`src/rtl/io_port_bridge.sv`:
```
// ---------------------------------------------------------------------------
// io_port_bridge
//
// External-side endpoint of the processor I/O interface. It sits beside the
// core at top level and does three jobs:
//   * Captures every core OUT write into an output FIFO that an external host
//     drains over a valid/ready handshake.
//   * Buffers host words in an input FIFO whose head is presented to the
//     core's In_Port. Each core IN strobe pops one word.
//   * Raises the core's interupt line for INT_PULSE cycles when input data is
//     waiting, then waits for the ISR's read before it can re-arm.
//
// Handshake rule for both host channels: a word moves on a rising clk edge
// exactly when valid and ready are both high at that edge. The sender holds
// data stable while valid is high and ready is low. Ready never depends on
// valid.
//
// Ports
//   clk            in   1       rising-edge clock
//   reset          in   1       asynchronous, active-low reset
//   cpu_out_data   in   DATA_W  core Out_Port value
//   cpu_out_wr     in   1       core OUT strobe, one cycle per write
//   cpu_in_rd      in   1       core IN strobe, one cycle per read (pops input FIFO)
//   cpu_in_data    out  DATA_W  input FIFO head, 0 when empty
//   interupt       out  1       interrupt to core
//   int_en         in   1       interrupt generation enable
//   host_in_data   in   DATA_W  host word for the core
//   host_in_valid  in   1       host_in_data valid
//   host_in_ready  out  1       input FIFO can take a word this edge
//   host_out_data  out  DATA_W  output FIFO head, 0 when empty
//   host_out_valid out  1       output FIFO not empty
//   host_out_ready in   1       host accepts host_out_data
//   ovf_flag       out  1       sticky: core write dropped because output FIFO full
//   unf_flag       out  1       sticky: core read while input FIFO empty
//   int_state      out  2       interrupt FSM state (debug observation)
// ---------------------------------------------------------------------------
module io_port_bridge #(
    parameter int DATA_W    = 16,
    parameter int DEPTH     = 4,
    parameter int INT_PULSE = 1
) (
    input  logic              clk,
    input  logic              reset,
    input  logic [DATA_W-1:0] cpu_out_data,
    input  logic              cpu_out_wr,
    input  logic              cpu_in_rd,
    output logic [DATA_W-1:0] cpu_in_data,
    output logic              interupt,
    input  logic              int_en,
    input  logic [DATA_W-1:0] host_in_data,
    input  logic              host_in_valid,
    output logic              host_in_ready,
    output logic [DATA_W-1:0] host_out_data,
    output logic              host_out_valid,
    input  logic              host_out_ready,
    output logic              ovf_flag,
    output logic              unf_flag,
    output logic [1:0]        int_state
);

    localparam int PTR_W = $clog2(DEPTH);
    localparam logic [PTR_W:0] FULL_CNT = (PTR_W + 1)'(DEPTH);

    // Pulse-length counter sized for INT_PULSE-1, with a 1-bit floor.
    localparam int PCNT_W = (INT_PULSE > 1) ? $clog2(INT_PULSE) : 1;
    localparam logic [PCNT_W-1:0] PCNT_LAST = PCNT_W'(INT_PULSE - 1);

    // Interrupt FSM encoding.
    localparam logic [1:0] ST_IDLE  = 2'd0;
    localparam logic [1:0] ST_PULSE = 2'd1;
    localparam logic [1:0] ST_SERVE = 2'd2;

    // -----------------------------------------------------------------------
    // Input FIFO: host -> core
    // -----------------------------------------------------------------------
    logic [DATA_W-1:0] in_mem [DEPTH];
    logic [PTR_W-1:0]  in_wr_ptr;
    logic [PTR_W-1:0]  in_rd_ptr;
    logic [PTR_W:0]    in_count;
    logic              in_empty;
    logic              in_full;
    logic              in_push;
    logic              in_pop;

    assign in_empty = (in_count == '0);
    assign in_full  = (in_count == FULL_CNT);
    assign in_pop   = cpu_in_rd & ~in_empty;

    // When full, a core read in the same cycle frees the slot the host word
    // lands in, so push and pop both happen and the count holds at DEPTH.
    assign host_in_ready = ~in_full | cpu_in_rd;
    assign in_push       = host_in_valid & host_in_ready;

    always_ff @(posedge clk or negedge reset) begin
        if (!reset) begin
            in_wr_ptr <= '0;
            in_rd_ptr <= '0;
            in_count  <= '0;
            unf_flag  <= 1'b0;
        end else begin
            if (in_push) begin
                in_wr_ptr <= in_wr_ptr + 1'b1;
            end
            if (in_pop) begin
                in_rd_ptr <= in_rd_ptr + 1'b1;
            end
            case ({in_push, in_pop})
                2'b10:   in_count <= in_count + 1'b1;
                2'b01:   in_count <= in_count - 1'b1;
                default: in_count <= in_count;
            endcase
            if (cpu_in_rd && in_empty) begin
                unf_flag <= 1'b1;
            end
        end
    end

    // Storage needs no reset: every read of it is gated by the count.
    always_ff @(posedge clk) begin
        if (in_push) begin
            in_mem[in_wr_ptr] <= host_in_data;
        end
    end

    assign cpu_in_data = in_empty ? '0 : in_mem[in_rd_ptr];

    // -----------------------------------------------------------------------
    // Output FIFO: core -> host
    // -----------------------------------------------------------------------
    logic [DATA_W-1:0] out_mem [DEPTH];
    logic [PTR_W-1:0]  out_wr_ptr;
    logic [PTR_W-1:0]  out_rd_ptr;
    logic [PTR_W:0]    out_count;
    logic              out_empty;
    logic              out_full;
    logic              out_push;
    logic              out_pop;

    assign out_empty      = (out_count == '0);
    assign out_full       = (out_count == FULL_CNT);
    assign host_out_valid = ~out_empty;
    assign out_pop        = host_out_valid & host_out_ready;

    // A core write into a full FIFO still lands if the host drains the head
    // on the same edge; otherwise the word is lost and ovf_flag latches.
    assign out_push = cpu_out_wr & (~out_full | out_pop);

    always_ff @(posedge clk or negedge reset) begin
        if (!reset) begin
            out_wr_ptr <= '0;
            out_rd_ptr <= '0;
            out_count  <= '0;
            ovf_flag   <= 1'b0;
        end else begin
            if (out_push) begin
                out_wr_ptr <= out_wr_ptr + 1'b1;
            end
            if (out_pop) begin
                out_rd_ptr <= out_rd_ptr + 1'b1;
            end
            case ({out_push, out_pop})
                2'b10:   out_count <= out_count + 1'b1;
                2'b01:   out_count <= out_count - 1'b1;
                default: out_count <= out_count;
            endcase
            if (cpu_out_wr && !out_push) begin
                ovf_flag <= 1'b1;
            end
        end
    end

    always_ff @(posedge clk) begin
        if (out_push) begin
            out_mem[out_wr_ptr] <= cpu_out_data;
        end
    end

    assign host_out_data = out_empty ? '0 : out_mem[out_rd_ptr];

    // -----------------------------------------------------------------------
    // Interrupt FSM
    //   IDLE  : line low; arms when enabled and input data is waiting.
    //   PULSE : line high for INT_PULSE cycles.
    //   SERVE : line low until the ISR reads In_Port; then back to IDLE,
    //           which guarantees at least one low cycle between pulses.
    // Dropping int_en returns to IDLE on the next edge; data still queued
    // retriggers once it is raised again.
    // -----------------------------------------------------------------------
    logic [1:0]        state;
    logic [PCNT_W-1:0] pulse_cnt;

    always_ff @(posedge clk or negedge reset) begin
        if (!reset) begin
            state     <= ST_IDLE;
            pulse_cnt <= '0;
        end else if (!int_en) begin
            state     <= ST_IDLE;
            pulse_cnt <= '0;
        end else begin
            case (state)
                ST_IDLE: begin
                    if (!in_empty) begin
                        state     <= ST_PULSE;
                        pulse_cnt <= '0;
                    end
                end
                ST_PULSE: begin
                    if (pulse_cnt == PCNT_LAST) begin
                        state <= ST_SERVE;
                    end else begin
                        pulse_cnt <= pulse_cnt + 1'b1;
                    end
                end
                ST_SERVE: begin
                    if (cpu_in_rd) begin
                        state <= ST_IDLE;
                    end
                end
                default: begin
                    state     <= ST_IDLE;
                    pulse_cnt <= '0;
                end
            endcase
        end
    end

    // Decoded straight from the state register, so the line is glitch-free
    // and falls immediately when reset is asserted.
    assign interupt  = (state == ST_PULSE);
    assign int_state = state;

endmodule

```
`config.mk`:
```
export PLATFORM = ihp-sg13g2
export DESIGN_NAME = io_port_bridge
export DESIGN_NICKNAME = d
export VERILOG_FILES = /design/src/rtl/io_port_bridge.sv
export SDC_FILE = /design/constraint.sdc
export NUM_CORES = 1
export LEC_CHECK = 0
export ABC_AREA = 1
export BUFFER_PORTS_ARGS = -buffer_cell sg13g2_buf_2
export CORE_MARGIN = 24
export CORE_UTILIZATION = 35
export DETAILED_ROUTE_END_ITERATION = 10
export REMOVE_ABC_BUFFERS = 1
export SLEW_MARGIN = 5
export SYNTH_ARGS = -nofsm -noshare
export SYNTH_HDL_FRONTEND = slang
export SYNTH_SLANG_ARGS = --single-unit
```
`constraint.sdc`:
```
create_clock -name clk -period 1.1 [get_ports clk]
set_input_delay 0.22 -clock clk [delete_from_list [all_inputs] [get_ports clk]]
set_output_delay 0.22 -clock clk [all_outputs]
set_load 0.005 [all_outputs]
```
* Word-level counts from Yosys, hierarchy flattened *
Memories as Yosys holds them, arrays and structs flattened.
Index checks and enable logic that the tools add are counted.

word-level totals
  memories kept = 2
  bits in writable memories = 128
  register bits after elaboration = 19

memories
  name     words  width  read ports  clocked after memory_dff  wr ports  RTL line  text
  in_mem   4      16     1           0                         1         76        logic [DATA_W-1:0] in_mem [DEPTH];
  out_mem  4      16     1           0                         1         130       logic [DATA_W-1:0] out_mem [DEPTH];

cells by class
  reductions and logical operators = 10
  eq/ne operators = 12
  muxes and demuxes = 17
  bitwise gates (word level) = 10
  $add $sub $neg = 9

operators by type and width
  kind                                                  count
  2-to-1 mux 16 bit                                     2
  case mux 3 bit (2 select lines)                       2
  inequality test 3 bit (second input constant)         3
  adder 2 x 1 -> 2 bit (second input constant)          4
  2-to-1 mux 2 bit                                      4
  2-to-1 mux 1 bit                                      7
  adder 3 x 1 -> 3 bit (second input constant)          2
  equality test 2 x 1 -> 1 bit (second input constant)  3
  equality test 2 bit (second input constant)           3
  equality test 3 bit (second input constant)           2
  logical NOT 3 bit                                     2
  case mux 2 bit (3 select lines)                       1
  subtractor 3 x 1 -> 3 bit (second input constant)     2
  AND 1 bit                                             4
  NOT 1 bit                                             4
  nonzero test 2 bit                                    2
  case mux 1 bit (3 select lines)                       1
  AND reduction 3 bit                                   1
  logical AND 1 bit                                     2
  logical NOT 2 bit                                     1
  inequality test 2 bit (second input constant)         1
  bitwise OR 1 bit                                      2
  AND reduction 2 bit                                   1
  adder 1 bit (second input constant)                   1
  logical NOT 1 bit                                     1

* Logic depth before layout (Yosys ltp) *
Gate-level depths: netlist of the first run.

  depth after elaboration = 7
  mapped depth = 10

* Worst setup path after synthesis of the first run *
OpenSTA, ideal clock, no wires.

  path type = register to output
  start = register out_rd_ptr[0]
  end = output port host_out_data[10]
  data required time = 0.880 ns
  path buffers = 3
  stages on the path, launching flop included = 7
  setup slack = 0.167 ns
  arrival = 0.713 ns
  cells stage by stage = dfrbpq_1 > buf_4 > inv_1 > buf_2 > buf_2 > o21ai_1 > a21oi_1

on the way
  word-level cells in the longest chain between the ends = 2

RTL lines
  element                   RTL line  text
  start, declared           132       logic [PTR_W-1:0] out_rd_ptr;
  start signal, assigned    159       out_rd_ptr <= out_rd_ptr + 1'b1;
  memory read (4 x 16 bit)  n/a
  2-to-1 mux 16 bit         178       assign host_out_data = out_empty ? '0 : out_mem[out_rd_ptr];
  end, declared             53        output logic [DATA_W-1:0] host_out_data,

No other way between the ends.

* Worst setup path after layout of the first run *
  start = register in_rd_ptr[0]
  end = output port cpu_in_data[7]

on the way
  word-level cells in the longest chain between the ends = 2

RTL lines
  element                   RTL line  text
  start, declared           78        logic [PTR_W-1:0] in_rd_ptr;
  start signal, assigned    105       in_rd_ptr <= in_rd_ptr + 1'b1;
  memory read (4 x 16 bit)  n/a
  2-to-1 mux 16 bit         125       assign cpu_in_data = in_empty ? '0 : in_mem[in_rd_ptr];
  end, declared             47        output logic [DATA_W-1:0] cpu_in_data,

No other way between the ends.

==> impl_metrics.py, run 1 <==
metrics = {
    "synthesis": {
        "netlist_area_um2": 12900,
        "netlist_instances": 801,
        "avgSynthCellArea_um2": 16.0,
        "synthDistinctLibCells": 24,
        "yosysWarningCount": 1,
        "ys_seq_area_share_pct": 55.7,
        "synth-seq-cells": 146,
    },
    "status": {
        "run_status": "finished with violations",
        "violations": "fanout limit, setup timing",
    },
    "worst_setup_path": {
        "cp_max_fo": 7,
        "startpoint_type": "flip-flop",
        "rr_startpoint": "in_count[0]",
        "reg2reg_depth": 8,
        "arrival_ns": 1.13,
        "path_class": "flip-flop to output pin",
        "required_ns": 0.88,
        "crit_path_end_kind": "output pin",
        "rrSetupSlack_ns": -0.02,
        "rr_endpoint": "in_mem[2][8]",
    },
    "power_and_ir_drop": {
        "p_total_mw": 27.2,
        "ir_worst_vdd_uv": 20300,
        "power_density_nw_per_um2": 1490,
        "leakagePower_nw": 1280,
    },
    "sta": {
        "fin_worst_skew_ns": 0.00772,
        "max_clock_freq_mhz": 743,
        "setup_viol": 36,
        "finalHoldViolations": 0,
        "finalMaxSlewViolations": 0,
        "period_minus_slack_ns": 1.35,
        "drv_fanout": 1,
        "rsz0062_at_grt": "yes",
        "worst_slew_pin_slew_ns": 0.175,
        "finalCritPeriodShare_pct": 122,
        "fin_ws_ns": -0.246,
        "maxSlewHeadroom_pct": 93.0,
    },
    "clock_network": {
        "clock_path_buffers": 3,
        "cts_buffers": 49,
        "cts_tree": "done",
        "cts_sinks": 146,
        "postCtsHoldBufs": 0,
        "clk_pin_slew_ns": 0.03,
        "cts.htree.levels": 5,
        "root_buffer": "buf_8",
        "clk-insertion-delay-late_ns": 0.37,
    },
    "drt": {
        "first_pass_iters": 4,
        "viasPerCell": 5.30,
        "route.detailed.drc": 0,
        "ant_nets": 0,
        "drt_wl_total_um": 25400,
        "vias": 6052,
        "wl_per_cell_um": 22.3,
        "drt_iter0_drc": 291,
    },
    "placement": {
        "dp.cells": 1055,
        "io_buffers": 77,
        "place.gp.congestion": 0.509,
        "dp_hpwl_um": 17700,
    },
    "final_layout": {
        "layout_common_cells": "o21ai_1, dfrbpq_1, nand2_1",
        "diodes": 0,
        "drive_above_1_share_pct": 26.9,
        "final_cell_count_no_fill": 1142,
        "final_common_cell": "o21ai_1",
        "areaGrowthSynthToFinish_pct": 42.4,
        "nNetsFinal": 1169,
    },
    "floorplanning": {
        "io_pins": 78,
        "rows": 50,
        "die_h_um": 240,
        "die-area_um2": 57400,
        "core_um2": 36200,
        "well_tap_count": 0,
        "start_util_pct": 35.5,
        "die_w_um": 240,
    },
    "hold_path": {
        "hold_depth": 3,
        "hold_class": "primary input to flip-flop",
        "min_to": "int_state[1]",
        "hold_start": "int_en",
    },
    "global_routing": {
        "antenna_found_initial": 0,
        "grt_overflow": 0,
        "first_global_vias": 6197,
        "grt_pass1_wl_um": 38600,
        "grt_max_degree": 17,
        "track_usage_pct": 5.66,
    },
    "run": {
        "cap_violations": 0,
    },
}
-- cells in the mapped netlist (all sizes together) --
master / number / area, um2
a21o: 1 / 12.7
inv: 85 / 468
nor2b: 2 / 25.4
tiehi: 1 / 7.26
a21oi: 65 / 595
buf: 52 / 684
mux2: 1 / 18.1
nor2: 11 / 94.3
o21ai: 163 / 1480
nand2b: 64 / 581
nor3: 1 / 16.3
dfrbpq: 146 / 7150
nand3: 43 / 390
nand2: 151 / 1120
xnor2: 10 / 145
xor2: 2 / 29.0
nand4: 3 / 32.7
-- critical path, stage by stage, from the launching register on --
cell	delay [ns]
dfrbpq_2	0.21
inv_4	0.05
buf_16	0.09
buf_16	0.08
o21ai_1	0.13
a21oi_2	0.10
buf_2	0.09
-- through the flow --
step	TNS [ns]	hold WS [ns]	worst slack, ns	utilization, %	instance area [um2]
finish	-7.01	0.0327	-0.246	50.5	18300
global route	-13.33	0.0105	-0.342	50.5	18300
CTS	-7.60	0.0175	-0.261	47.6	17200
detailed placement	-0.379	0.277	-0.104	40.8	14800
global placement	-0.00286	0.272	-0.00286	40.8	14800
floorplan	-40.56	0.260	-0.399	-	13100
-- registers in the layout, summed over array words and instances (netlist names), 2 cells and up --
name,count
in_mem,64
out_mem,64
in_count,3
out_count,3
in_rd_ptr,2
in_wr_ptr,2
int_state,2
out_rd_ptr,2
out_wr_ptr,2
-- area by class of cell --
cell class,instances,area (um2)
multi-input combinational,517,4820
tie,128,929
timing repair buffer,203,3300
clock buffer,49,1500
inverter,85,497
clock inverter,14,76.2
sequential,146,7160
fill,1977,17900
-- layer usage --
| metal | vias up | track usage, % | wire length (um) |
|---|---|---|---|
| Metal5 | - | 0 | 0 |
| Metal3 | 46 | 9.40 | 11100 |
| Metal4 | 0 | 0 | 160 |
| Metal2 | 2743 | 13.7 | 14200 |
| Metal1 | 3263 | - | - |
-- report_power, final --
group          internal (mW)  total, mW  switching, mW
Sequential              10.5       11.4          0.868
Clock                   4.35       6.31           1.96
Combinational           5.15       9.50           4.35
-- logic make-up (layout without fill, tap and decap cells) --
group                  Yosys count  after routing  share of synthesized area [%]
multiplexers                     1              1                          0.141
flip-flops                     146            146                           55.7
AO/OA/AOI/OAI                  229            229                           16.2
XOR/XNOR                        12             12                           1.36
buffers and inverters          137            351                           8.97
other                            1            128                         0.0565
AND/OR/NAND/NOR                275            275                           17.6
-- how the worst max path moves through the flow --
stage / startpoint / endpoint / slack, ns / cells after the start
global route: out_rd_ptr[0] / host_out_data[7] / -0.34 / 7
detailed placement: host_in_valid / in_mem[1][13] / -0.10 / 9
floorplan: out_count[0] / out_mem[1][0] / -0.40 / 6
finish: in_rd_ptr[0] / cpu_in_data[7] / -0.25 / 6
CTS: out_rd_ptr[0] / host_out_data[2] / -0.26 / 6
global placement: out_rd_ptr[0] / host_out_data[15] / -0.003 / 7
-- repair_timing --
item | CTS | global route
setup endpoints to repair | 39 | 152
resized for setup | 108 | 115
setup buffers | 14 | 11
pin swaps | 36 | 31
No activity file was read; power rests on OpenSTA's default activity.
==> run 2: changes to the inputs <==
CORE_UTILIZATION = 50   (was 35)
PLACE_DENSITY = 0.72   (was default)
REMOVE_ABC_BUFFERS = default   (was 1)
==> run 2 against run 1 <==
- the run still ends with fanout limit, setup timing unresolved
- final cell count is 0.79% higher
- critical path depth stayed put
- first-iteration DRC count is 9.6% higher
- sequential power hardly changed
- die area is 24% lower
- non-clock buffer count is 9 higher
- clock power is 1% lower
- critical path type unchanged
==> impl_metrics.py, run 2 (synthesis results as in run 1) <==
metrics = {
    "power_and_ir_drop": {
        "power_density_nw_per_um2": 1480,
        "pwr-share-clk_pct": 22.8,
        "leakagePower_nw": 580,
        "seqPwrFrac_pct": 41.7,
        "p_int_mw": 20.2,
        "ir_worst_vdd_uv": 35100,
        "sw_frac_of_total_pct": 26.2,
        "pwr-share-comb_pct": 35.5,
        "p_sw_mw": 7.16,
    },
    "final_layout": {
        "reg_top3": "in_mem (64), out_mem (64)",
        "fin_util_pct": 74.4,
        "drive_above_1_share_pct": 27.4,
        "final_common_cell": "o21ai_1",
        "diodes": 0,
        "areaGrowthSynthToFinish_pct": 43.9,
        "layout_common_cells": "o21ai_1, dfrbpq_1, tiehi",
        "nNetsFinal": 1178,
        "finish.instance_area_um2": 18500,
    },
    "sta": {
        "max_clock_freq_mhz": 746,
        "finalHoldViolations": 0,
        "maxSlewHeadroom_pct": 92.1,
        "drv_fanout": 1,
        "fin_worst_skew_ns": 0.0107,
        "period_minus_slack_ns": 1.34,
        "rsz0062_at_grt": "yes",
        "setup_viol": 51,
        "worst_slew_pin_slew_ns": 0.197,
        "holdWs_ns": 0.0322,
        "fin_ws_ns": -0.240,
        "finalCritPeriodShare_pct": 122,
        "finalMaxSlewViolations": 0,
    },
    "clock_network": {
        "cts_tree": "done",
        "cts.htree.levels": 5,
        "clk_pin_slew_ns": 0.02,
        "clock_path_buffers": 3,
        "clk-insertion-delay-late_ns": 0.37,
        "postCtsHoldBufs": 0,
        "root_buffer": "buf_8",
        "cts_buffers": 49,
        "cts_sinks": 146,
    },
    "worst_setup_path": {
        "slowest_delay_ns": 0.21,
        "rr_endpoint": "in_mem[2][7]",
        "crit_top_cell": "buf_16",
        "cp-startpoint": "in_rd_ptr[0]",
        "setup.worst_path.end": "cpu_in_data[7]",
        "cp_max_fo": 8,
        "arrival_ns": 1.12,
        "required_ns": 0.88,
        "startpoint_type": "flip-flop",
        "crit_path_end_kind": "output pin",
        "cp_cell_sequence": "inv_4 -> buf_16 -> buf_16 -> o21ai_1 -> a21oi_2 -> buf_2",
        "rr_startpoint": "in_count[0]",
        "reg2reg_depth": 9,
        "cpMaxStageDelayCell": "dfrbpq_2",
        "path_class": "flip-flop to output pin",
        "rrSetupSlack_ns": -0.06,
    },
    "drt": {
        "metal2Wirelength_um": 14100,
        "viasPerCell": 5.26,
        "wl_metal4_um": 403,
        "ant_nets": 0,
        "drt_wl_total_um": 25500,
        "wl_metal3_um": 10900,
        "first_pass_iters": 7,
        "drt_iter0_drc": 319,
        "vias": 6057,
        "wl_per_cell_um": 22.1,
        "route.detailed.drc": 0,
    },
    "floorplanning": {
        "well_tap_count": 0,
        "io_pins": 78,
        "die_h_um": 208,
        "core_um2": 24800,
        "start_util_pct": 51.7,
        "rows": 41,
        "die_w_um": 208,
        "die-area_um2": 43400,
    },
    "status": {
        "run_status": "finished with violations",
        "violations": "fanout limit, setup timing",
    },
    "hold_path": {
        "hold_start": "int_en",
        "hold_class": "primary input to flip-flop",
        "hold_depth": 3,
    },
    "global_routing": {
        "grt_overflow": 0,
        "track_usage_pct": 7.54,
        "grt_pass1_wl_um": 38200,
        "grt_max_degree": 17,
        "first_global_vias": 6220,
        "antenna_found_initial": 0,
    },
    "placement": {
        "io_buffers": 77,
        "dp_hpwl_um": 17300,
        "place.gp.congestion": 0.501,
        "place_area_um2": 15000,
        "dp_slack_ns": -0.0722,
    },
    "run": {
        "cap_violations": 0,
    },
}
-- run 2: critical path, delay by kind of cell, from the launching register on --
| family | cells | cell delay [ns] |
|---|---|---|
| buf+inv | 4 | 0.32 |
| flops | 1 | 0.21 |
| compound gates | 2 | 0.24 |
-- run 2: final cells by class --
cell class / count / area, um2
tie cells: 128 / 929
inverters: 85 / 501
flip-flops and latches: 146 / 7170
clock inverters: 14 / 76.2
multi-input cells: 517 / 4820
repair buffers: 212 / 3490
clock buffers: 49 / 1500
fillers: 1019 / 6360
-- run 2: how the worst min path moves through the flow --
stage | slack [ns] | to
2_1_floorplan | 0.26 | out_rd_ptr[1]
3_3_place_gp | 0.27 | unf_flag
3_5_place_dp | 0.28 | in_mem[1][11]
4_1_cts | 0.005 | int_state[0]
5_1_grt | 0.007 | int_state[0]
6_report | 0.03 | int_state[0]
-- run 2: repair_timing --
item,in CTS,in global routing
resized for setup,110,107
setup endpoints to repair,44,137
setup buffers,18,18
pin swaps,27,36
-- run 2: metal layers --
layer   GRT usage, %  part of all wire, %  vias up
Metal2          18.5                   55     2679
Metal1             -                    -     3289
Metal5             0                    0        -
Metal4        0.0719                  1.6        0
Metal3          12.2                   43       89
-- run 2: through the flow --
stage	std cells	power, mW	TNS (ns)
3_3_place_gp	1052	18.2	0
5_1_grt	1151	28.8	-14.08
6_report	1151	27.4	-6.76
2_1_floorplan	928	15.6	0
4_1_cts	1134	26.1	-7.13
3_5_place_dp	1053	18.4	-0.346
-- run 2: power groups by stage --
| stage | clock network, mW | logic, mW | registers, mW |
|---|---|---|---|
| after floorplan | 0 | 4.45 | 11.1 |
| after global placement | 0 | 6.89 | 11.3 |
| after detailed placement | 0 | 7.05 | 11.4 |
| after CTS | 6.29 | 8.43 | 11.4 |
| after global routing | 6.58 | 10.6 | 11.6 |
| final | 6.25 | 9.71 | 11.4 |
==> run 3: changes to the inputs <==
CORE_UTILIZATION = 58   (was 50)
PLACE_DENSITY = 0.81   (was 0.72)
==> run 3 against run 2 <==
- the flow still finishes with violations (fanout limit, setup timing)
- clock-buffer cell count unchanged
- global-route usage up 1.6 points
- clock power up 2%
- non-clock buffer count up 6
- wire length up 32%
- power up 3.1%
- sequential power about the same
- final cell count up 0.52%
- sequential cell count unchanged
- critical path type unchanged
- highest routed layer is now Metal5
==> impl_metrics.py, run 3 (synthesis results as in run 1) <==
metrics = {
    "worst_setup_path": {
        "cp-startpoint": "out_rd_ptr[0]",
        "cp_max_fo": 6,
        "rr_startpoint": "in_count[0]",
        "path_class": "flip-flop to output pin",
        "rrSetupSlack_ns": -0.19,
        "arrival_ns": 1.18,
        "crit_path_end_kind": "output pin",
        "required_ns": 0.88,
        "startpoint_type": "flip-flop",
    },
    "final_layout": {
        "nNetsFinal": 1184,
        "finish.instance_area_um2": 18400,
        "final_common_cell": "o21ai_1",
        "layout_common_cells": "o21ai_1, dfrbpq_1, nand2_1",
        "final_cell_count_no_fill": 1157,
        "drive_above_1_share_pct": 27.0,
        "diodes": 0,
        "reg_top3": "in_mem (64), out_mem (64)",
        "areaGrowthSynthToFinish_pct": 43.0,
    },
    "sta": {
        "period_minus_slack_ns": 1.40,
        "rsz0062_at_grt": "yes",
        "worst_slew_pin_slew_ns": 0.231,
        "fin_ws_ns": -0.302,
        "finalCritPeriodShare_pct": 127,
        "fin_worst_skew_ns": 0.00787,
        "drv_fanout": 1,
        "fin_tns_setup_ns": -13.72,
        "setup_viol": 103,
        "finalHoldViolations": 0,
        "max_clock_freq_mhz": 713,
        "holdWs_ns": 0.0346,
        "finalMaxSlewViolations": 0,
        "maxSlewHeadroom_pct": 90.8,
    },
    "clock_network": {
        "clk_pin_slew_ns": 0.03,
        "clk-insertion-delay-late_ns": 0.37,
        "postCtsHoldBufs": 0,
        "clock_path_buffers": 3,
        "root_buffer": "buf_8",
        "cts.htree.levels": 5,
        "cts_buffers": 49,
        "cts_tree": "done",
        "cts_sinks": 146,
    },
    "drt": {
        "route.detailed.drc": 0,
        "ant_nets": 0,
        "drt_wl_total_um": 33700,
        "wl_metal4_um": 2980,
        "wl_per_cell_um": 29.1,
        "viasPerCell": 6.09,
        "wl_metal3_um": 12800,
        "metal2Wirelength_um": 17900,
        "drt_iter0_drc": 605,
        "vias": 7050,
        "first_pass_iters": 5,
    },
    "power_and_ir_drop": {
        "leakagePower_nw": 399,
        "p_total_mw": 28.2,
        "ir_worst_vdd_uv": 26600,
        "power_density_nw_per_um2": 1540,
    },
    "hold_path": {
        "hold_start": "int_en",
        "hold_class": "primary input to flip-flop",
    },
    "floorplanning": {
        "start_util_pct": 60.1,
        "die-area_um2": 38800,
        "die_h_um": 197,
        "well_tap_count": 0,
        "die_w_um": 197,
        "io_pins": 78,
        "rows": 38,
        "core_um2": 21400,
    },
    "status": {
        "violations": "fanout limit, setup timing",
        "run_status": "finished with violations",
    },
    "global_routing": {
        "grt_overflow": 0,
        "antenna_found_initial": 0,
        "track_usage_pct": 9.12,
        "grt_pass1_wl_um": 41100,
        "grt_max_degree": 17,
        "first_global_vias": 6222,
    },
    "placement": {
        "place.gp.congestion": 0.518,
        "dp.cells": 1043,
        "place_area_um2": 14800,
        "io_buffers": 77,
        "dp_hpwl_um": 17000,
    },
    "run": {
        "cap_violations": 0,
    },
}
## run 3: cell count changes in the layout (fill, tap and decap cells not counted), sizes merged
cell	previous run	this run
buf	261	267
## run 3: final timing paths
check                                         to  depth (start not counted)
worst max-delay path            host_out_data[8]                          7
worst min register to register          unf_flag                          1
max in group asynchronous           in_rd_ptr[0]                          2
worst min-delay path                int_state[0]                          3
min in group asynchronous               unf_flag                          1
worst max register to register      in_mem[3][6]                         10
## run 3: through the flow
stage               util (%)  setup WS (ns)
global route            86.0         -0.383
detailed placement      69.1        -0.0253
global placement        69.1         0.0124
finish                  86.0         -0.302
CTS                     79.8         -0.252
floorplan                  -          0.167
## run 3: timing repair
item                                    CTS  global route
endpoints found under the hold margin     0             0
setup buffers                            17            39
cloned                                    0             0
pin swaps                                31            50
resized for setup                        86           140
endpoints found under the setup margin   58           141
## run 3: power breakdown
part	total, mW	internal, mW	switching [mW]
Clock	6.35	4.35	2.00
Sequential	11.6	10.6	1.01
Combinational	10.3	5.25	5.07
## run 3: final cells by class
cell class	count	area [um2]
sequential	146	7170
multi-input combinational	517	4790
timing repair buffer	218	3390
fill	603	3000
clock buffer	49	1500
tie	128	929
inverter	85	513
clock inverter	14	76.2
## run 3: per-layer routing
metal   global-route usage [%]  up-vias  part of all wire, %
Metal5                       0        -                 0.11
Metal4                   0.125        6                  8.9
Metal3                    13.6      408                   38
Metal2                    24.0     3327                   53
Metal1                       -     3309                    -
## run 3: worst max-delay path, stage by stage (launching register included)
cell and delay [ns]:
dfrbpq_2 0.21, inv_4 0.07, buf_1 0.08, buf_4 0.09, a21oi_2 0.07, o21ai_1 0.10, a21oi_2 0.10, buf_2 0.09
